[config.mk]
export PLATFORM = asap7
export DESIGN_NAME = fetch_unit_flat
export DESIGN_NICKNAME = d
export VERILOG_FILES = /design/src/rtl/uarch_pkg.sv /design/src/rtl/fetch_unit_if.sv /design/src/rtl/fetch_buffer.sv /design/src/rtl/fetch_unit.sv /design/src/flat_wrapper.sv
export SDC_FILE = /design/constraint.sdc
export NUM_CORES = 1
export LEC_CHECK = 0
export BUFFER_PORTS_ARGS = -buffer_cell BUFx2_ASAP7_75t_R
export CAP_MARGIN = 10
export CORE_MARGIN = 0.75
export CORE_UTILIZATION = 35
export CORNER = TC
export CTS_CLUSTER_DIAMETER = 25
export CTS_CLUSTER_SIZE = 8
export DETAILED_ROUTE_END_ITERATION = 8
export SLEW_MARGIN = 40
export SYNTH_ARGS = -nofsm -noshare
export SYNTH_HDL_FRONTEND = slang
export SYNTH_HIERARCHICAL = 1
export SYNTH_MINIMUM_KEEP_SIZE = 0
export SYNTH_SLANG_ARGS = --single-unit
[constraint.sdc]
# times in ps, capacitances in fF
create_clock -name clk -period 490 [get_ports clk]
set_clock_uncertainty 10 [all_clocks]
set_input_delay 24.5 -clock clk [delete_from_list [all_inputs] [get_ports clk]]
set_output_delay 24.5 -clock clk [all_outputs]
set_load 1 [all_outputs]
[src/rtl/uarch_pkg.sv]
// Shared micro-architecture types for the RV32IM front end.
package uarch_pkg;
   localparam int unsigned FETCH_WIDTH = 2;
   localparam int unsigned INST_W      = 32;

   typedef struct packed {
      logic [31:0]                        pc;
      logic [FETCH_WIDTH-1:0][INST_W-1:0] inst;
      logic [FETCH_WIDTH-1:0]             mask;
   } fetch_packet_t;

   function automatic logic [31:0] align8(input logic [31:0] a);
      return a & 32'hFFFF_FFF8;
   endfunction
endpackage

[src/rtl/fetch_unit_if.sv]
// Icache request/response, backend redirect and decode handshake of the fetch stage.
interface fetch_unit_if;
   import uarch_pkg::*;

   logic [31:0]         icache_addr;
   logic                icache_re;
   logic                icache_stall;
   logic [2*INST_W-1:0] icache_dout;
   logic                icache_dout_val;
   logic                redirect_val;
   logic [31:0]         redirect_pc;
   logic                fb_valid;
   logic                fb_ready;
   logic [31:0]         fb_pc;
   logic [INST_W-1:0]   fb_inst0;
   logic [INST_W-1:0]   fb_inst1;
   logic [1:0]          fb_mask;

   modport master (
      output icache_addr, icache_re, fb_valid, fb_pc, fb_inst0, fb_inst1, fb_mask,
      input  icache_stall, icache_dout, icache_dout_val, redirect_val, redirect_pc, fb_ready
   );

   modport slave (
      input  icache_addr, icache_re, fb_valid, fb_pc, fb_inst0, fb_inst1, fb_mask,
      output icache_stall, icache_dout, icache_dout_val, redirect_val, redirect_pc, fb_ready
   );
endinterface

[src/rtl/fetch_buffer.sv]
// Circular FIFO of fetch packets with flush; pointers carry one extra wrap bit.
module fetch_buffer
   import uarch_pkg::*;
#(
   parameter int unsigned DEPTH = 4,
   localparam int unsigned AW = $clog2(DEPTH)
) (
   input  logic          clk,
   input  logic          rst,
   input  logic          flush,
   input  logic          push,
   input  fetch_packet_t wdata,
   input  logic          pop,
   output fetch_packet_t head,
   output logic [AW:0]   count,
   output logic          full,
   output logic          empty
);
   logic [AW:0]   wptr;
   logic [AW:0]   rptr;
   fetch_packet_t mem [DEPTH];
   logic          do_pop;

   always_comb begin
      count  = wptr - rptr;
      empty  = (wptr == rptr);
      full   = (wptr[AW] != rptr[AW]) && (wptr[AW-1:0] == rptr[AW-1:0]);
      do_pop = pop && !empty;
      head   = mem[rptr[AW-1:0]];
   end

   always_ff @(posedge clk) begin
      if (!rst || flush) begin
         wptr <= '0;
         rptr <= '0;
      end else begin
         if (push)   wptr <= wptr + 1'b1;
         if (do_pop) rptr <= rptr + 1'b1;
      end
   end

   // Storage is not reset; only the pointers define occupancy.
   always_ff @(posedge clk) begin
      if (rst && !flush && push) mem[wptr[AW-1:0]] <= wdata;
   end
endmodule

[src/rtl/fetch_unit.sv]
// 2-wide fetch stage: PC generation, credit-limited icache requests, packet buffering, redirect squash.
module fetch_unit
   import uarch_pkg::*;
#(
   parameter logic [31:0] RESET_PC = 32'h0000_0000,
   parameter int unsigned FB_DEPTH = 4,
   parameter int unsigned MAX_OUT  = 2
) (
   input logic          clk,
   input logic          rst,
   fetch_unit_if.master fif
);
   localparam int unsigned OW = $clog2(MAX_OUT + 1);
   localparam int unsigned TW = (MAX_OUT > 1) ? $clog2(MAX_OUT) : 1;
   localparam int unsigned CW = $clog2(FB_DEPTH) + 1;

   logic [31:0]   fetch_pc;
   logic [OW-1:0] outstanding;
   logic [OW-1:0] out_nxt;
   logic [OW-1:0] drop_cnt;
   logic [31:0]   tag_q [MAX_OUT];
   logic [TW-1:0] tag_wr;
   logic [TW-1:0] tag_rd;

   logic          issue;
   logic          accept;
   logic          resp;
   logic          push;
   logic          pop;
   logic          valid;
   fetch_packet_t pkt;
   fetch_packet_t head;
   logic [CW-1:0] fb_count;
   logic          fb_full;
   logic          fb_empty;

   function automatic logic [TW-1:0] tag_inc(input logic [TW-1:0] p);
      return (p == TW'(MAX_OUT - 1)) ? '0 : p + 1'b1;
   endfunction

   always_comb begin
      // A response with nothing outstanding can only be pre-reset residue.
      resp    = fif.icache_dout_val && (outstanding != '0);
      issue   = rst && !fif.redirect_val && (outstanding < OW'(MAX_OUT)) &&
                ((32'(fb_count) + 32'(outstanding)) < 32'(FB_DEPTH));
      accept  = issue && !fif.icache_stall;
      out_nxt = outstanding + OW'(accept) - OW'(resp);
      push    = resp && (drop_cnt == '0) && !fif.redirect_val;
      valid   = rst && !fb_empty;
      pop     = valid && fif.fb_ready && !fif.redirect_val;

      pkt.pc      = align8(tag_q[tag_rd]);
      pkt.inst[0] = fif.icache_dout[INST_W-1:0];
      pkt.inst[1] = fif.icache_dout[2*INST_W-1:INST_W];
      pkt.mask    = tag_q[tag_rd][2] ? 2'b10 : 2'b11;
   end

   always_ff @(posedge clk) begin
      if (!rst) begin
         fetch_pc    <= RESET_PC;
         outstanding <= '0;
         drop_cnt    <= '0;
         tag_wr      <= '0;
         tag_rd      <= '0;
      end else begin
         outstanding <= out_nxt;
         if (fif.redirect_val) begin
            fetch_pc <= fif.redirect_pc & 32'hFFFF_FFFC;
            drop_cnt <= out_nxt;
         end else begin
            if (accept) fetch_pc <= align8(fetch_pc) + 32'd8;
            if (resp && (drop_cnt != '0)) drop_cnt <= drop_cnt - 1'b1;
         end
         if (accept) tag_wr <= tag_inc(tag_wr);
         if (resp)   tag_rd <= tag_inc(tag_rd);
      end
   end

   // Tag entries survive a redirect so squashed responses still retire in order.
   always_ff @(posedge clk) begin
      if (rst && accept) tag_q[tag_wr] <= fetch_pc;
   end

   fetch_buffer #(.DEPTH(FB_DEPTH)) u_fb (
      .clk   (clk),
      .rst   (rst),
      .flush (fif.redirect_val),
      .push  (push),
      .wdata (pkt),
      .pop   (pop),
      .head  (head),
      .count (fb_count),
      .full  (fb_full),
      .empty (fb_empty)
   );

   always_comb begin
      fif.icache_addr = rst ? align8(fetch_pc) : align8(RESET_PC);
      fif.icache_re   = issue;
      fif.fb_valid    = valid;
      fif.fb_pc       = head.pc;
      fif.fb_inst0    = head.inst[0];
      fif.fb_inst1    = head.inst[1];
      fif.fb_mask     = valid ? head.mask : '0;
   end

   a_no_overflow: assert property (@(posedge clk) disable iff (!rst) !(push && fb_full && !pop));
endmodule

[src/flat_wrapper.sv]
// flat-port wrapper written by rule: the top's interface ports become plain ports
module fetch_unit_flat import uarch_pkg::*;
#(
   parameter logic [31:0] RESET_PC = 32'h0000_0000,
   parameter int unsigned FB_DEPTH = 4,
   parameter int unsigned MAX_OUT  = 2
)
  (clk, rst, fif_icache_addr, fif_icache_re, fif_fb_valid, fif_fb_pc, fif_fb_inst0, fif_fb_inst1, fif_fb_mask, fif_icache_stall, fif_icache_dout, fif_icache_dout_val, fif_redirect_val, fif_redirect_pc, fif_fb_ready);
  fetch_unit_if fif_i ();
  input logic clk;
  input logic rst;
  output wire logic [$bits(fif_i.icache_addr)-1:0] fif_icache_addr;
  output wire logic [$bits(fif_i.icache_re)-1:0] fif_icache_re;
  output wire logic [$bits(fif_i.fb_valid)-1:0] fif_fb_valid;
  output wire logic [$bits(fif_i.fb_pc)-1:0] fif_fb_pc;
  output wire logic [$bits(fif_i.fb_inst0)-1:0] fif_fb_inst0;
  output wire logic [$bits(fif_i.fb_inst1)-1:0] fif_fb_inst1;
  output wire logic [$bits(fif_i.fb_mask)-1:0] fif_fb_mask;
  input wire logic [$bits(fif_i.icache_stall)-1:0] fif_icache_stall;
  input wire logic [$bits(fif_i.icache_dout)-1:0] fif_icache_dout;
  input wire logic [$bits(fif_i.icache_dout_val)-1:0] fif_icache_dout_val;
  input wire logic [$bits(fif_i.redirect_val)-1:0] fif_redirect_val;
  input wire logic [$bits(fif_i.redirect_pc)-1:0] fif_redirect_pc;
  input wire logic [$bits(fif_i.fb_ready)-1:0] fif_fb_ready;
  assign fif_icache_addr = fif_i.icache_addr;
  assign fif_icache_re = fif_i.icache_re;
  assign fif_fb_valid = fif_i.fb_valid;
  assign fif_fb_pc = fif_i.fb_pc;
  assign fif_fb_inst0 = fif_i.fb_inst0;
  assign fif_fb_inst1 = fif_i.fb_inst1;
  assign fif_fb_mask = fif_i.fb_mask;
  assign fif_i.icache_stall = fif_icache_stall;
  assign fif_i.icache_dout = fif_icache_dout;
  assign fif_i.icache_dout_val = fif_icache_dout_val;
  assign fif_i.redirect_val = fif_redirect_val;
  assign fif_i.redirect_pc = fif_redirect_pc;
  assign fif_i.fb_ready = fif_fb_ready;
  fetch_unit #(.RESET_PC(RESET_PC), .FB_DEPTH(FB_DEPTH), .MAX_OUT(MAX_OUT)) u_core (.clk(clk), .rst(rst), .fif(fif_i));
endmodule
[asap7_excerpts/config.mk]
# Some lines of asap7/config.mk
# The design's config.mk overrides what is set with ?=.
export DONT_USE_CELLS          = *x1p*_ASAP7* *xp*_ASAP7*
export DONT_USE_CELLS          += SDF* ICG*
export IO_PLACER_H             ?= M4
export IO_PLACER_V             ?= M5
export MIN_ROUTING_LAYER       ?= M2
export MIN_CLK_ROUTING_LAYER   ?= M4
export MAX_ROUTING_LAYER       ?= M7
[asap7_excerpts/tech.lef]
# Some lines of asap7/lef/asap7_tech_1x_201209.lef
LAYER M2
  TYPE ROUTING ;
  DIRECTION HORIZONTAL ;
  WIDTH 0.018 ;
  PITCH 0.045 0.036 ;
END M2
LAYER M3
  TYPE ROUTING ;
  DIRECTION VERTICAL ;
  PITCH 0.036 ;
  WIDTH 0.018 ;
END M3
LAYER M4
  TYPE ROUTING ;
  DIRECTION HORIZONTAL ;
  PITCH 0.048 ;
  WIDTH 0.024 ;
END M4
LAYER M5
  TYPE ROUTING ;
  DIRECTION VERTICAL ;
  PITCH 0.048 ;
  WIDTH 0.024 ;
END M5
LAYER M6
  TYPE ROUTING ;
  DIRECTION HORIZONTAL ;
  PITCH 0.064 ;
  WIDTH 0.032 ;
END M6
LAYER M7
  TYPE ROUTING ;
  DIRECTION VERTICAL ;
  PITCH 0.064 ;
  WIDTH 0.032 ;
  TYPE ROUTING ;
  DIRECTION VERTICAL ;
END M7
# Some lines of asap7/lef/asap7sc7p5t_28_R_1x_220121a.lef
SITE asap7sc7p5t
  CLASS CORE ;
  SIZE 0.054 BY 0.270 ;
END asap7sc7p5t
[asap7_excerpts/setRC.tcl]
# Some lines of asap7/setRC.tcl
# Resistance in kohm and capacitance in fF, per um of wire. Final timing uses extracted values instead.
set_layer_rc -layer M2 -resistance 4.62311E-02 -capacitance 1.84542E-01
set_layer_rc -layer M3 -resistance 3.63251E-02 -capacitance 1.53955E-01
set_layer_rc -layer M4 -resistance 2.03083E-02 -capacitance 1.89434E-01
set_layer_rc -layer M5 -resistance 1.93005E-02 -capacitance 1.71593E-01
set_layer_rc -layer M6 -resistance 1.18619E-02 -capacitance 1.76146E-01
set_layer_rc -layer M7 -resistance 1.25311E-02 -capacitance 1.47030E-01
set_wire_rc -signal -resistance 3.23151E-02 -capacitance 1.73323E-01
set_wire_rc -clock -resistance 5.13971E-02 -capacitance 1.44549E-01
[asap7_excerpts/cells.lib]
/* Excerpt of the cell library that the flow read, with its values unchanged. Cells: for some kinds
   of gate, the type with the most total area after synthesis (run 1). Some cells of the worst setup
   path after layout (run 1) are included. Some of that path's arcs have their delay table, with
   only the index points near the path's slews and loads. Of an arc's conditions, only those that
   set its delay on the path are kept. The other tables are samples, cut to their first index
   points. Units and nominal conditions, the same in each file, are given once. Everything else is
   left out. */
/* asap7/lib/NLDM/asap7sc7p5t_AO_RVT_TT_nldm_211120.lib.gz */
library (asap7sc7p5t_AO_RVT_TT_nldm_211120) {
  delay_model : table_lookup;
  capacitive_load_unit (1,ff);
  leakage_power_unit : "1pW";
  time_unit : "1ps";
  voltage_unit : "1V";
  nom_temperature : 25;
  nom_voltage : 0.7;
  operating_conditions (PVT_0P7V_25C) {
    process : 1;
    temperature : 25;
    voltage : 0.7;
  }
  lu_table_template (delay_template_7x7_x1) {
    variable_1 : input_net_transition;
    variable_2 : total_output_net_capacitance;
  }
  power_lut_template (power_template_7x7_x1) {
    variable_1 : input_transition_time;
    variable_2 : total_output_net_capacitance;
  }
  cell (AO21x1_ASAP7_75t_R) {
    area : 0.08748;
    leakage_power () {
      value : 121.333;
    }
    pin (Y) {
      direction : output;
      function : "(A1 * A2) + (B)";
      max_capacitance : 46.08;
      timing () {
        related_pin : "B";
        timing_sense : positive_unate;
        timing_type : combinational;
        when : "(!A1 * A2)";
        cell_fall (delay_template_7x7_x1) {
          index_1 ("10, 20, 40");
          index_2 ("0.72, 1.44, 2.88");
          values ( \
            "22.0584, 25.1099, 30.3734", \
            "24.6174, 27.6486, 32.9208", \
            "28.9417, 32.0751, 37.433" \
          );
        }
      }
      internal_power () {
        related_pin : "B";
        when : "(!A1 * !A2)";
        rise_power (power_template_7x7_x1) {
          index_1 ("5, 10, 20");
          index_2 ("0.72, 1.44, 2.88");
          values ( \
            "0.101072, 0.105126, 0.108445", \
            "0.096912, 0.100737, 0.104178", \
            "0.092836, 0.0960597, 0.100402" \
          );
        }
      }
    }
    pin (A1) {
      direction : input;
      capacitance : 0.556025;
      rise_capacitance : 0.556025;
      fall_capacitance : 0.547479;
    }
    pin (A2) {
      direction : input;
      capacitance : 0.57002;
      rise_capacitance : 0.57002;
      fall_capacitance : 0.56961;
    }
    pin (B) {
      direction : input;
      capacitance : 0.570737;
      rise_capacitance : 0.56451;
      fall_capacitance : 0.570737;
    }
  }
}
/* asap7/lib/NLDM/asap7sc7p5t_INVBUF_RVT_TT_nldm_220122.lib.gz */
library (asap7sc7p5t_INVBUF_RVT_TT_nldm_211120) {
  lu_table_template (delay_template_7x7_x1) {
    variable_1 : input_net_transition;
    variable_2 : total_output_net_capacitance;
  }
  cell (BUFx6f_ASAP7_75t_R) {
    area : 0.1458;
    pin (Y) {
      direction : output;
      function : "A";
      max_capacitance : 184.32;
      timing () {
        related_pin : "A";
        timing_sense : positive_unate;
        timing_type : combinational;
        cell_rise (delay_template_7x7_x1) {
          index_1 ("160, 320");
          index_2 ("23.04, 46.08, 92.16, 184.32");
          values ( \
            "55.9021, 71.342, 102.21, 164.215", \
            "68.4044, 83.7605, 114.497, 176.085" \
          );
        }
      }
    }
    pin (A) {
      direction : input;
      capacitance : 1.20287;
      rise_capacitance : 1.20169;
      fall_capacitance : 1.20287;
    }
  }
}
/* asap7/lib/NLDM/asap7sc7p5t_OA_RVT_TT_nldm_211120.lib.gz */
library (asap7sc7p5t_OA_RVT_TT_nldm_211120) {
  lu_table_template (delay_template_7x7_x1) {
    variable_1 : input_net_transition;
    variable_2 : total_output_net_capacitance;
  }
  cell (OA211x2_ASAP7_75t_R) {
    area : 0.11664;
    leakage_power () {
      value : 158.446;
    }
    pin (Y) {
      direction : output;
      function : "(A1 * B * C) + (A2 * B * C)";
      max_capacitance : 92.16;
      timing () {
        related_pin : "B";
        timing_sense : positive_unate;
        timing_type : combinational;
        when : "(A1 * A2 * C)";
        cell_fall (delay_template_7x7_x1) {
          index_1 ("20, 40");
          index_2 ("1.44, 2.88");
          values ( \
            "40.1358, 44.159", \
            "47.7278, 51.6978" \
          );
        }
      }
    }
    pin (A1) {
      direction : input;
      capacitance : 0.488092;
      rise_capacitance : 0.483123;
      fall_capacitance : 0.488092;
    }
    pin (A2) {
      direction : input;
      capacitance : 0.516908;
      rise_capacitance : 0.516651;
      fall_capacitance : 0.516908;
    }
    pin (B) {
      direction : input;
      capacitance : 0.393812;
      rise_capacitance : 0.393812;
      fall_capacitance : 0.387549;
    }
    pin (C) {
      direction : input;
      capacitance : 0.404454;
      rise_capacitance : 0.404454;
      fall_capacitance : 0.395856;
    }
  }
}
/* asap7/lib/NLDM/asap7sc7p5t_SEQ_RVT_TT_nldm_220123.lib */
library (asap7sc7p5t_SEQ_RVT_TT_nldm_220123) {
  lu_table_template (delay_template_7x7) {
    variable_1 : input_net_transition;
    variable_2 : total_output_net_capacitance;
  }
  power_lut_template (passive_power_template_7x1) {
    variable_1 : input_transition_time;
  }
  cell (DFFHQNx1_ASAP7_75t_R) {
    area : 0.2916;
    leakage_power () {
      value : 229.737;
    }
    pin (QN) {
      direction : output;
      function : "IQN";
      max_capacitance : 46.08;
    }
    pin (CLK) {
      direction : input;
      capacitance : 0.474736;
      rise_capacitance : 0.474467;
      fall_capacitance : 0.474736;
      internal_power () {
        when : "(!D * !QN)";
        fall_power (passive_power_template_7x1) {
          index_1 ("5, 10, 20");
          values ( \
            "0.573837, 0.570405, 0.564506" \
          );
        }
      }
    }
    pin (D) {
      direction : input;
      capacitance : 0.558822;
      rise_capacitance : 0.558822;
      fall_capacitance : 0.555706;
    }
    ff (IQN,IQNN) {
      clocked_on : "CLK";
      next_state : "!D";
    }
  }
  cell (DFFHQNx3_ASAP7_75t_R) {
    area : 0.32076;
    pin (QN) {
      direction : output;
      function : "IQN";
      max_capacitance : 92.16;
      timing () {
        related_pin : "CLK";
        timing_sense : non_unate;
        timing_type : rising_edge;
        cell_rise (delay_template_7x7) {
          index_1 ("5, 10, 20");
          index_2 ("23.04, 46.08");
          values ( \
            "102.508, 135.137", \
            "104.279, 136.909", \
            "107.512, 140.142" \
          );
        }
      }
    }
    pin (CLK) {
      direction : input;
      capacitance : 0.475262;
      rise_capacitance : 0.475262;
      fall_capacitance : 0.474992;
    }
    pin (D) {
      direction : input;
      capacitance : 0.55868;
      rise_capacitance : 0.55868;
      fall_capacitance : 0.555974;
    }
    ff (IQN,IQNN) {
      clocked_on : "CLK";
      next_state : "!D";
    }
  }
}
/* asap7/lib/NLDM/asap7sc7p5t_SIMPLE_RVT_TT_nldm_211120.lib.gz */
library (asap7sc7p5t_SIMPLE_RVT_TT_nldm_211120) {
  lu_table_template (delay_template_7x7_x1) {
    variable_1 : input_net_transition;
    variable_2 : total_output_net_capacitance;
  }
  cell (NAND2x1_ASAP7_75t_R) {
    area : 0.08748;
    pin (Y) {
      direction : output;
      function : "(!A) + (!B)";
      max_capacitance : 46.08;
      timing () {
        related_pin : "B";
        timing_sense : negative_unate;
        timing_type : combinational;
        cell_fall (delay_template_7x7_x1) {
          index_1 ("80, 160");
          index_2 ("0.72, 1.44");
          values ( \
            "15.9811, 21.3879", \
            "19.2702, 26.6206" \
          );
        }
      }
    }
    pin (A) {
      direction : input;
      capacitance : 0.990183;
      rise_capacitance : 0.990183;
      fall_capacitance : 0.953971;
    }
    pin (B) {
      direction : input;
      capacitance : 0.990331;
      rise_capacitance : 0.988843;
      fall_capacitance : 0.990331;
    }
  }
  cell (NOR2x1_ASAP7_75t_R) {
    area : 0.08748;
    leakage_power () {
      value : 82.0628;
    }
    pin (Y) {
      direction : output;
      function : "(!A * !B)";
      max_capacitance : 46.08;
    }
    pin (A) {
      direction : input;
      capacitance : 1.00136;
      rise_capacitance : 0.963743;
      fall_capacitance : 1.00136;
    }
    pin (B) {
      direction : input;
      capacitance : 1.01718;
      rise_capacitance : 1.01718;
      fall_capacitance : 1.01471;
    }
  }
}
### Word level (Yosys, flattened, before mapping)

Memories as Yosys holds them, arrays and structs flattened. A register that Yosys moved wholly into a read port is not among the register bits.
Cells that the tools add are included.

| storage, ports and cells | value |
|---|---|
| register bits after elaboration | 44 |
| memory bits (writable) | 440 |
| bits of input ports | 102 |
| output and inout port bits | 132 |
| logic and storage cells | 66 |
| memories | 2 |

| cells by class | value |
|---|---|
| add/subtract/negate cells | 10 |
| order comparisons | 2 |
| eq/ne operators | 1 |
| multiplexer cells | 17 |
| bitwise operators | 1 |
| reduce and logical (&&, ||, !) cells | 25 |

Memories:

| memory | words | bits a word | rd ports | clocked after memory_dff | wr ports | RTL line | source |
|---|---|---|---|---|---|---|---|
| u_core.u_fb.mem | 4 | 94 | 1 | 1 | 1 | fetch_buffer.sv:21 | `fetch_packet_t mem [DEPTH];` |
| u_core.tag_q | 2 | 32 | 1 | 1 | 1 | fetch_unit.sv:21 | `logic [31:0] tag_q [MAX_OUT];` |

Operators by type and width:

| kind | count |
|---|---|
| 2-to-1 mux 32 bit | 3 |
| adder 32 x 4 -> 32 bit, second input constant | 1 |
| less-than comparator 32 x 3 -> 1 bit, second input constant | 1 |
| logical AND 1 bit | 14 |
| 2-to-1 mux 2 bit | 5 |
| 2-to-1 mux 1 bit | 9 |
| nonzero test 2 bit | 4 |
| adder 3 x 1 -> 3 bit, second input constant | 2 |
| adder 3 x 2 -> 4 bit | 1 |
| logical NOT 1 bit | 4 |
| equality test 3 bit | 1 |
| subtractor 3 bit | 1 |
| adder 1 bit, second input constant | 2 |
| adder 2 x 1 -> 2 bit | 1 |
| logical NOT 2 bit | 1 |
| less-than comparator 2 bit, second input constant | 1 |
| OR reduction 2 bit | 1 |
| subtractor 2 x 1 -> 2 bit | 1 |
| subtractor 2 x 1 -> 2 bit, second input constant | 1 |
| logical OR 1 bit | 1 |
| NOT 1 bit | 1 |

### Logic depth before layout (Yosys ltp)

Gate-level depths: netlist (run 1).

| logic depth | value |
|---|---|
| word-level depth | 8 |
| mapped depth | 11 |
| mapped depth without buffers | 9 |

### Cells and area by module

Netlist (run 1), hierarchy kept.

Modules (own cells, without submodules):

| module | instances | cells an instance | area each (um2) | seq. area each (um2) |
|---|---|---|---|---|
| fetch_buffer | 1 | 2068 | 260.268 | 116.640 |
| fetch_unit | 1 | 583 | 73.702 | 28.285 |

### Worst setup path before layout (run 1)

No wires, ideal clock.

| timing path | value |
|---|---|
| path kind | reg-to-reg |
| start | register u_core.u_fb.rptr[0] |
| end | register u_core.fetch_pc[9] |
| library setup time | 17.9 ps |
| data arrival time | 375.4 ps |
| slack | 86.7 ps |
| cell stages (with the launch flop) | 11 |
| path buffers | 1 |
| period minus slack after synthesis | 403.3 ps |
| cells stage by stage | DFFHQNx1 -> INVx1 -> NAND2x1 -> FAx1 -> XNOR2x2 -> OR2x2 -> AOI211x1 -> AND2x4 -> BUFx2 -> AND4x1 -> OA21x2 |

| on the way | value |
|---|---|
| longest elaborated chain between the ends | 6 |

RTL lines:

| what | RTL line | source |
|---|---|---|
| from (decl) | fetch_buffer.sv:20 | `logic [AW:0] rptr;` |
| from (signal assigned) | fetch_buffer.sv:38 | `if (do_pop) rptr <= rptr + 1'b1;` |
| subtractor 3 bit | fetch_buffer.sv:25 | `count = wptr - rptr;` |
| via u_core.fb_count[2] | fetch_unit.sv:33 | `logic [CW-1:0] fb_count;` |
| adder 3 x 2 -> 4 bit | fetch_unit.sv:45 | `((32'(fb_count) + 32'(outstanding)) < 32'(FB_DEPTH));` |
| less-than comparator 32 x 3 -> 1 bit | fetch_unit.sv:45 |  |
| logical AND 1 bit | fetch_unit.sv:44 | `issue = rst && !fif.redirect_val && (outstanding < OW'(MAX_OUT)) &&` |
| logical AND 1 bit | fetch_unit.sv:46 | `accept = issue && !fif.icache_stall;` |
| nonzero test 2 bit (no line) | n/a |  |
| to (signal assigned) | fetch_unit.sv:68 | `fetch_pc <= fif.redirect_pc & 32'hFFFF_FFFC;` |
| to (signal assigned) | fetch_unit.sv:71 | `if (accept) fetch_pc <= align8(fetch_pc) + 32'd8;` |
| to (decl) | fetch_unit.sv:17 | `logic [31:0] fetch_pc;` |

The timed path passes the listed nets, and every way through them passes these cells.
A chain may end at the register's enable or synchronous reset.

### The excerpt's cells in the synthesized netlist (run 1)

Instances and area:

| library cell | count | area (um2) |
|---|---|---|
| DFFHQNx1 | 497 | 144.925 |
| AO21x1 | 607 | 53.100 |
| NOR2x1 | 498 | 43.565 |
| OA211x2 | 110 | 12.830 |
| NAND2x1 | 142 | 12.422 |
| BUFx6f | 5 | 0.729 |
| other types (33) | 792 | 66.397 |
| total | 2651 | 333.969 |

### Cell delays on the worst setup path of the routed design (run 1)

With extracted wires. A load is pins plus wire; the timer also models wire resistance, so a delay can differ from the table's value at that load.

| start of the path | value |
|---|---|
| path kind | reg-to-output |
| clock arrival at the launching flip-flop | 97.7 ps |

Arcs:

| library cell | timing arc | edges | input wire delay (ps) | slew at the input (ps) | load capacitance (fF) | arc delay (ps) |
|---|---|---|---|---|---|---|
| DFFHQNx3 | CLK -> QN | rise -> rise | 0.0 | 10.0 | 42.37 | 121.2 |
| BUFx6f | A -> Y | rise -> rise | 21.7 | 170.1 | 53.74 | 70.2 |
| NAND2x1 | B -> Y | rise -> fall | 12.8 | 101.3 | 0.66 | 16.4 |
| OA211x2 | B -> Y | fall -> fall | 0.1 | 22.2 | 0.68 | 38.8 |
| AO21x1 | B -> Y | fall -> fall | 0.1 | 16.3 | 0.97 | 24.7 |
| BUFx2 | A -> Y | fall -> fall | 0.2 | 14.6 | 1.15 | 21.2 |

| at the end point | value |
|---|---|
| data arrival time | 425.0 ps |
| data required time | 455.5 ps |
| slack | 30.5 ps |

==> impl_metrics.json, run 1 <==
{
  "status": "completed",
  "grt_setup_unrepaired": "false",
  "multi_input_area_sq_um": 158,
  "dpl.cell_count": 3044,
  "yosysWarningCount": 34,
  "max_slew_margin_pct": 40.9,
  "fmax_mhz": 2180,
  "floorplan.initialDensity_pct": 35.2,
  "cts_hold_buffers": 449,
  "route.m4.wl_um": 544,
  "switching_share_pct": 23.6,
  "via_count": 23800,
  "cp.required_ps": 456,
  "holdCritPathClass": "primary input to flop",
  "path_buf_inv": 2,
  "finalNonFillerCells": 3579,
  "syn-mean-instance-area_sq_um": 0.126,
  "drtPass1Iterations": 4,
  "coreArea_sq_um": 949,
  "finalSetupViolCount": 0,
  "path_clk_slew_ps": 10,
  "clock-sinks": 497,
  "die_y_um": 32.4,
  "cellLeakagePower_nw": 399,
  "syn_area_sq_um": 334,
  "finalHoldViolations": 0,
  "gr-usage-all-layers_pct": 8.38,
  "cp-end-kind": "output pin",
  "cts_setup_buffers": 0,
  "drv_cap": 0,
  "crit_chain": "BUFx6f, NAND2x1, OA211x2, AO21x1, BUFx2",
  "route.m3.wl_um": 3490,
  "drc_errors": 0,
  "rows": 114,
  "worst_ir_drop_vdd_v": 0.00308,
  "dieArea_sq_um": 1050,
  "clock_latency_ps": 101,
  "cts_buffers": 72,
  "pwr-share-clk_pct": 44.7,
  "synth_cells": 2649,
  "drtIter0Drc": 485,
  "place_hpwl_um": 4620,
  "gp_congestion": 0.539,
  "dieWidth_um": 32.4,
  "fin_setup_tns_ps": 0,
  "fin_crit_sh_pct": 93.8,
  "grt_start_max_net_pins": 92,
  "n_fill_cell": 4548,
  "cpMaxStageDelayCell": "DFFHQNx3",
  "htreeDepth": 3,
  "viasPerCell": 6.66,
  "crit_fanout": 59,
  "syn2layout_area_growth_pct": 21.5,
  "final_nets": 3384,
  "routed_wl_um": 7290,
  "cts_buffer_depth": 3,
  "cts_tree": "built",
  "antenna_left": 0,
  "pwr-share-seq_pct": 41.4,
  "whs_ps": 9.75,
  "fin_crit_ps": 460,
  "drt-m2-wl_um": 3090,
  "p_int_mw": 2.65,
  "antenna_cells": 0,
  "root_buffer": "BUFx8",
  "p_comb_share_pct": 14.0,
  "io_buffers": 228,
  "arrival_ps": 425,
  "tightest_slew_ps": 189,
  "power.density_nw_per_um2": 8550,
  "layout-drive-gt1-share_pct": 33.1,
  "p_sw_mw": 0.818,
  "grt_pass1_vias": 23100,
  "slew_viol_final": 0,
  "postCtsResizedCells": 0,
  "grt_pass1_wl_um": 11500,
  "seq_area_sq_um": 145,
  "worstSetupPathType": "flop to output pin",
  "crit_path_start_kind": "flop",
  "wl_per_cell_um": 2.04,
  "crit_family": "flip-flops",
  "max_stage_delay_ps": 121,
  "ios": 234,
  "overflow": 0
}
## final timing paths
kind                                          start             endpoint  slack [ps]  cells past startpoint
worst min-delay path            fif_redirect_pc[10]  u_core/fetch_pc[10]          10                      5
worst max register to register  u_core/u_fb/rptr[0]  u_core/fetch_pc[17]          47                     12
worst min register to register  u_core/tag_q[0][18]  u_core/tag_q[0][18]          42                      1
worst max-delay path                           flop     fif_fb_inst0[14]          30                      5
## worst register-to-register path, stage delays in order (launching register included)
cell and delay (ps):
DFFHQNx1 65, INVx1 26, NAND2x1 15, FAx1 28
XNOR2x2 44, OR2x2 26, AOI211x1 25, AND2x4 50
BUFx3 49, AO32x1 32, BUFx2 19, OA21x2 20
BUFx2 18
## cells in the final DEF (no fill, tap or decap), types with 4 or more instances in the layout
| master | n |
|---|---|
| NAND2x1 | 141 |
| AND3x1 | 53 |
| AND2x2 | 66 |
| OR2x2 | 13 |
| NOR2x1 | 497 |
| TIELOx1 | 15 |
| BUFx2 | 683 |
| OR5x1 | 6 |
| DFFHQNx1 | 495 |
| INVx1 | 251 |
| AO32x1 | 17 |
| BUFx6f | 24 |
| XNOR2x1 | 5 |
| OAI21x1 | 7 |
| OR4x1 | 11 |
| AO21x1 | 607 |
| TIEHIx1 | 4 |
| OA21x2 | 49 |
| BUFx3 | 36 |
| AO22x1 | 5 |
| BUFx16f | 66 |
| XNOR2x2 | 9 |
| AND5x2 | 4 |
| AOI21x1 | 59 |
| BUFx8 | 9 |
| OR3x1 | 20 |
| OA211x2 | 110 |
## per-layer routing
metal  track usage (%)  vias up  share of wire [%]
M5                1.71        0                2.3
M4                2.24      206                7.5
M3                16.9      933                 48
M1                   -     9895                  -
M7                   0        -                  0
M2                19.9    12800                 42
M6                   0        0                  0
## per-stage QoR
step	cell area (sq um)	setup slack (ps)	total power [mW]	utilization, %
after floorplan	335	86.7	1.76	-
after detailed placement	348	77.9	1.88	36.7
after CTS	405	20.3	3.49	42.7
after global placement	348	70.7	1.88	36.7
final	405	30.5	3.47	42.7
after global routing	405	4.81	3.57	42.7
## registers in the layout (all words and copies together), names as in the netlist, named ones only
signal and cells:
u_core/u_fb/mem 392, u_core/tag_wr 1, u_core/fetch_pc 30, u_core/u_fb/rptr 3, u_core/tag_q 60, u_core/drop_cnt 2, u_core/tag_rd 1, u_core/outstanding 2
u_core/u_fb/wptr 3
## power by group through the flow
stage | Sequential [mW] | Combinational [mW] | Clock, mW
5_1_grt | 1.44 | 0.513 | 1.61
3_3_place_gp | 1.46 | 0.420 | 0
3_5_place_dp | 1.46 | 0.424 | 0
6_report | 1.43 | 0.484 | 1.55
4_1_cts | 1.43 | 0.487 | 1.57
2_1_floorplan | 1.45 | 0.312 | 0
## area by class of cell
type,count,area share [%]
multi-input cells,1696,39.1
flip-flops and latches,497,35.8
inverters,255,2.77
repair buffers,740,14.0
clock buffers,81,5.72
well taps,286,2.06
tie cells,19,0.205
clock inverters,5,0.428
(Power assumes the default switching activity.)
==> inputs of run 2 (changes only) <==
--- a/config.mk
+++ b/config.mk
@@ -7,6 +7,7 @@
 export LEC_CHECK = 0
 export BUFFER_PORTS_ARGS = -buffer_cell BUFx2_ASAP7_75t_R
 export CAP_MARGIN = 10
+export CORE_ASPECT_RATIO = 1.25
 export CORE_MARGIN = 0.75
 export CORE_UTILIZATION = 35
 export CORNER = TC
@@ -16,6 +17,4 @@
 export SLEW_MARGIN = 40
 export SYNTH_ARGS = -nofsm -noshare
 export SYNTH_HDL_FRONTEND = slang
-export SYNTH_HIERARCHICAL = 1
-export SYNTH_MINIMUM_KEEP_SIZE = 0
 export SYNTH_SLANG_ARGS = --single-unit
==> impl_metrics.json, run 2 <==
{
  "status": "completed",
  "timing.rr.start": "u_core.u_fb.wptr[0]",
  "routed_wl_um": 7500,
  "ios": 234,
  "fin_area_sq_um": 394,
  "path_buf_inv": 2,
  "floorplan.initialDensity_pct": 35.1,
  "finalHoldViolations": 0,
  "rows": 125,
  "finalSetupViolCount": 0,
  "gp_congestion": 0.530,
  "reg2reg_to": "u_core.fetch_pc[11]",
  "die_y_um": 35.4,
  "ys.flop_type": "DFFHQNx1",
  "fin_crit_ps": 445,
  "antenna_left": 0,
  "crit_chain": "BUFx6f, OA211x2, AO21x1, BUFx2",
  "r2r_setup_slack_ps": 64,
  "cp-end-kind": "output pin",
  "clock_latency_ps": 99,
  "power_mw": 3.55,
  "cts_buffer_depth": 3,
  "layout_common_cells": "BUFx2, DFFHQNx1, AO21x1",
  "slew_viol_final": 0,
  "cts_buffers": 70,
  "htreeDepth": 3,
  "largest_reg_flops": 376,
  "cts_tree": "built",
  "grt_start_max_net_pins": 115,
  "power.density_nw_per_um2": 9020,
  "synth_top_area_cell": "DFFHQNx1",
  "synth.top_cells.by_count": "DFFHQNx1, AO21x1, AND2x2, NAND2x1, INVx1",
  "rr_worst_depth": 9,
  "grt_setup_unrepaired": "false",
  "max_slew_margin_pct": 41.7,
  "placed_area_sq_um": 336,
  "synth_seq_area_share_pct": 43.7,
  "cpMaxStageDelayCell": "DFFHQNx3",
  "io_buffers": 225,
  "dieWidth_um": 28.6,
  "drtIter0Drc": 392,
  "drtPass1Iterations": 4,
  "grt_pass1_vias": 23100,
  "crit_fanout": 54,
  "synth_top_area_share_pct": 43.7,
  "clock-sinks": 481,
  "yosysWarningCount": 1,
  "drv_cap": 0,
  "arrival_ps": 410,
  "path_clk_slew_ps": 11,
  "wl_per_cell_um": 2.16,
  "cts_hold_buffers": 435,
  "max_stage_delay_ps": 118,
  "tightest_slew_ps": 186,
  "place_hpwl_um": 4270,
  "layout-drive-gt1-share_pct": 42.7,
  "fmax_mhz": 2250,
  "cp-endpoint": "fif_fb_inst1[17]",
  "holdCritPathClass": "primary input to flop",
  "synth-seq-cells": 481,
  "synth_area_leaders": "DFFHQNx1, AO21x1, AND2x2, NAND2x1, NOR2x1",
  "yosysMostFrequentCell": "DFFHQNx1",
  "fin_setup_tns_ps": 0,
  "syn-mean-instance-area_sq_um": 0.125,
  "fin_crit_sh_pct": 90.8,
  "dieArea_sq_um": 1010,
  "final_nets": 3256,
  "cp.required_ps": 456,
  "antenna_cells": 0,
  "path_depth": 4,
  "gr-usage-all-layers_pct": 8.93,
  "async_reset_ff_share_pct": 0,
  "ys_types": 30,
  "syn2layout_area_growth_pct": 22.8,
  "viasPerCell": 6.87,
  "cts_setup_buffers": 0,
  "via_count": 23900,
  "synth_cells": 2574,
  "grt_pass1_wl_um": 11900,
  "postCtsResizedCells": 0,
  "drc_errors": 0,
  "crit_path_start_kind": "flop",
  "overflow": 0,
  "final_common_cell": "BUFx2",
  "root_buffer": "BUFx8",
  "coreArea_sq_um": 913,
  "crit_family": "flip-flops",
  "worst_ir_drop_vdd_v": 0.00430,
  "syn_area_sq_um": 321,
  "worstSetupPathType": "flop to output pin",
  "cellLeakagePower_nw": 410
}
run 2: how the worst min path moves through the flow:
stage / cells after the start / startpoint / to / slack [ps]
detailed placement: 3 / fif_redirect_pc[2] / u_core.fetch_pc[2] / 43
global placement: 3 / fif_redirect_pc[2] / u_core.fetch_pc[2] / 43
floorplan: 2 / fif_redirect_pc[2] / u_core.fetch_pc[2] / 22
global route: 6 / fif_redirect_pc[5] / u_core.fetch_pc[5] / 4
CTS: 6 / fif_redirect_pc[6] / u_core.fetch_pc[6] / 0.2
finish: 6 / fif_redirect_pc[25] / u_core.fetch_pc[25] / 12
run 2: cells by family after synthesis:
family                     after synthesis  synth area share, %
AOI/OAI and AO/OA                      834                 25.4
and+or+nand+nor                        813                 22.5
DFF                                    481                 43.7
buffers and inverters                  433                 7.78
xor gates and xnor gates                11                0.550
adders and majority gates                1               0.0636
other                                    1               0.0136
run 2: tightest hold or removal path, stage by stage:
cell and delay (ps):
BUFx2 15, BUFx2 17, BUFx2 17, AO22x1 19, BUFx2 17, OA21x2 22
run 2: cell type report:
| class | instances | area (sq um) |
|---|---|---|
| clock buffer | 80 | 22.9 |
| clock inverter | 4 | 0.773 |
| fill | 4308 | 519 |
| inverter | 234 | 10.2 |
| multi-input combinational | 1659 | 156 |
| sequential | 481 | 140 |
| tap | 313 | 9.13 |
| tie | 6 | 0.262 |
| timing repair buffer | 701 | 54.7 |
run 2: metrics by stage:
stage          cells  worst slack (ps)  hold WS, ps  util (%)
2_1_floorplan   2579               134         21.8         -
3_3_place_gp    2954              92.2         42.6      36.9
3_5_place_dp    2954              92.1         43.1      36.9
4_1_cts         3473              42.5        0.217      42.9
5_1_grt         3478              22.4         4.11      43.1
6_report        3478              45.2         11.7      43.1
run 2: metal layers:
layer / wire, um / part of all wire [%] / track usage (%)
M4: 652 / 8.7 / 2.36
M6: 0 / 0 / 0
M5: 175 / 2.3 / 1.77
M7: 0 / 0 / 0
M2: 3040 / 41 / 21.0
M3: 3630 / 48 / 18.1
run 2: power by group:
part / switching (mW) / internal, mW / total (mW)
combinational: 0.254 / 0.347 / 0.601
clock: 0.519 / 0.980 / 1.50
sequential: 0.0650 / 1.39 / 1.45
==> inputs of run 3 (changes only) <==
==> constraint.sdc (replaced) <==
# times in ps, capacitances in fF
create_clock -name clk -period 520 [get_ports clk]
set_clock_uncertainty 10 [all_clocks]
set_input_delay 26 -clock clk [delete_from_list [all_inputs] [get_ports clk]]
set_output_delay 26 -clock clk [all_outputs]
set_load 1 [all_outputs]
==> impl_metrics.json, run 3 (same netlist as run 2, synthesis figures left out) <==
{
  "cp.required_ps": 484,
  "max_stage_delay_ps": 100,
  "fin_setup_tns_ps": 0,
  "clock_latency_ps": 98,
  "whs_ps": 10.3,
  "grt_start_max_net_pins": 95,
  "finalHoldViolations": 0,
  "worstSetupPathType": "flop to output pin",
  "overflow": 0,
  "coreArea_sq_um": 913,
  "max_slew_margin_pct": 37.9,
  "cp_common_cell": "BUFx24",
  "placed_area_sq_um": 336,
  "slew_viol_final": 0,
  "place_hpwl_um": 4210,
  "root_buffer": "BUFx8",
  "fin_crit_sh_pct": 92.9,
  "seq_area_sq_um": 140,
  "grt_setup_unrepaired": "false",
  "ios": 234,
  "tightest_slew_ps": 199,
  "route.m4.wl_um": 565,
  "pre_cts_ws_ps": 118,
  "dieWidth_um": 28.6,
  "antenna_left": 0,
  "postCtsResizedCells": 0,
  "multi_input_area_sq_um": 156,
  "final_common_cell": "BUFx2",
  "antenna_cells": 0,
  "htreeDepth": 3,
  "crit_path_start_kind": "flop",
  "final_nets": 3246,
  "viasPerCell": 6.88,
  "fmax_mhz": 2070,
  "syn2layout_area_growth_pct": 22.3,
  "drtPass1Iterations": 4,
  "floorplan.initialDensity_pct": 35.1,
  "fin_ws_ps": 36.9,
  "holdCritPathClass": "primary input to flop",
  "dpl.cell_count": 2951,
  "gp_congestion": 0.526,
  "gr-usage-all-layers_pct": 8.83,
  "routed_wl_um": 7520,
  "clock-sinks": 481,
  "drv_cap": 0,
  "path_clk_slew_ps": 10,
  "cellLeakagePower_nw": 406,
  "drc_errors": 0,
  "io_buffers": 225,
  "power.density_nw_per_um2": 8530,
  "layout-drive-gt1-share_pct": 42.6,
  "crit_chain": "BUFx24, BUFx24, OA211x2, AO21x1, BUFx2",
  "wl_per_cell_um": 2.17,
  "layout_common_cells": "BUFx2, DFFHQNx1, AO21x1",
  "cts_buffer_depth": 3,
  "fin_area_sq_um": 392,
  "fin_crit_ps": 483,
  "dieArea_sq_um": 1010,
  "largest_reg_flops": 376,
  "drtIter0Drc": 387,
  "crit_fanout": 82,
  "cts_tree": "built",
  "cts_buffers": 70,
  "finalNonFillerCells": 3468,
  "rows": 125,
  "finalSetupViolCount": 0,
  "drt-m2-wl_um": 3080,
  "grt_pass1_wl_um": 11700,
  "fin_util_pct": 43.0,
  "route.m3.wl_um": 3690,
  "cp-end-kind": "output pin",
  "r2r_setup_slack_ps": 102,
  "n_fill_cell": 4331,
  "die_y_um": 35.4,
  "via_count": 23900,
  "arrival_ps": 447,
  "cpMaxStageDelayCell": "DFFHQNx3",
  "status": "completed",
  "worst_ir_drop_vdd_v": 0.00559,
  "grt_pass1_vias": 22900,
  "power_mw": 3.35
}
-- run 3: area by class of cell --
type	instances	share of cell area (%)
repair buffers	691	13.6
inverters	234	2.61
clock inverters	4	0.197
well taps	313	2.33
flip-flops and latches	481	35.8
clock buffers	80	5.83
tie cells	6	0.0669
multi-input cells	1659	39.7
-- run 3: worst paths after layout --
path / to / depth (start not counted) / startpoint
max reg2reg: u_core.fetch_pc[30] / 6 / u_core.fetch_pc[3]
max: fif_fb_inst0[9] / 5 / flop
min reg2reg: u_core.u_fb.mem[3][46] / 2 / u_core.u_fb.mem[3][46]
min: u_core.fetch_pc[11] / 6 / fif_redirect_pc[11]
-- run 3: per-layer routing --
layer | up-vias | part of all wire [%] | track usage [%]
M1 | 9525 | - | -
M2 | 13100 | 41 | 20.7
M3 | 1091 | 49 | 18.1
M4 | 197 | 7.5 | 2.02
M5 | 0 | 2.4 | 2.03
M6 | 0 | 0 | 0
M7 | - | 0 | 0
-- run 3: timing repair --
| item | 4_1_cts | 5_1_grt |
|---|---|---|
| endpoints found under the setup margin | 0 | 11 |
| hold endpoints to repair | 298 | 0 |
| setup buffers | 0 | 1 |
| hold buffers | 429 | 0 |
-- run 3: report_power, final --
group	switching (mW)	internal, mW
clock	0.490	0.923
sequential	0.0610	1.31
combinational	0.238	0.326
-- run 3: critical path, delay by kind of cell (launching register included) --
family,cells,cell delay [ps]
buffers and inverters,3,97
DFF,1,100
AOI/OAI and AO/OA,2,94
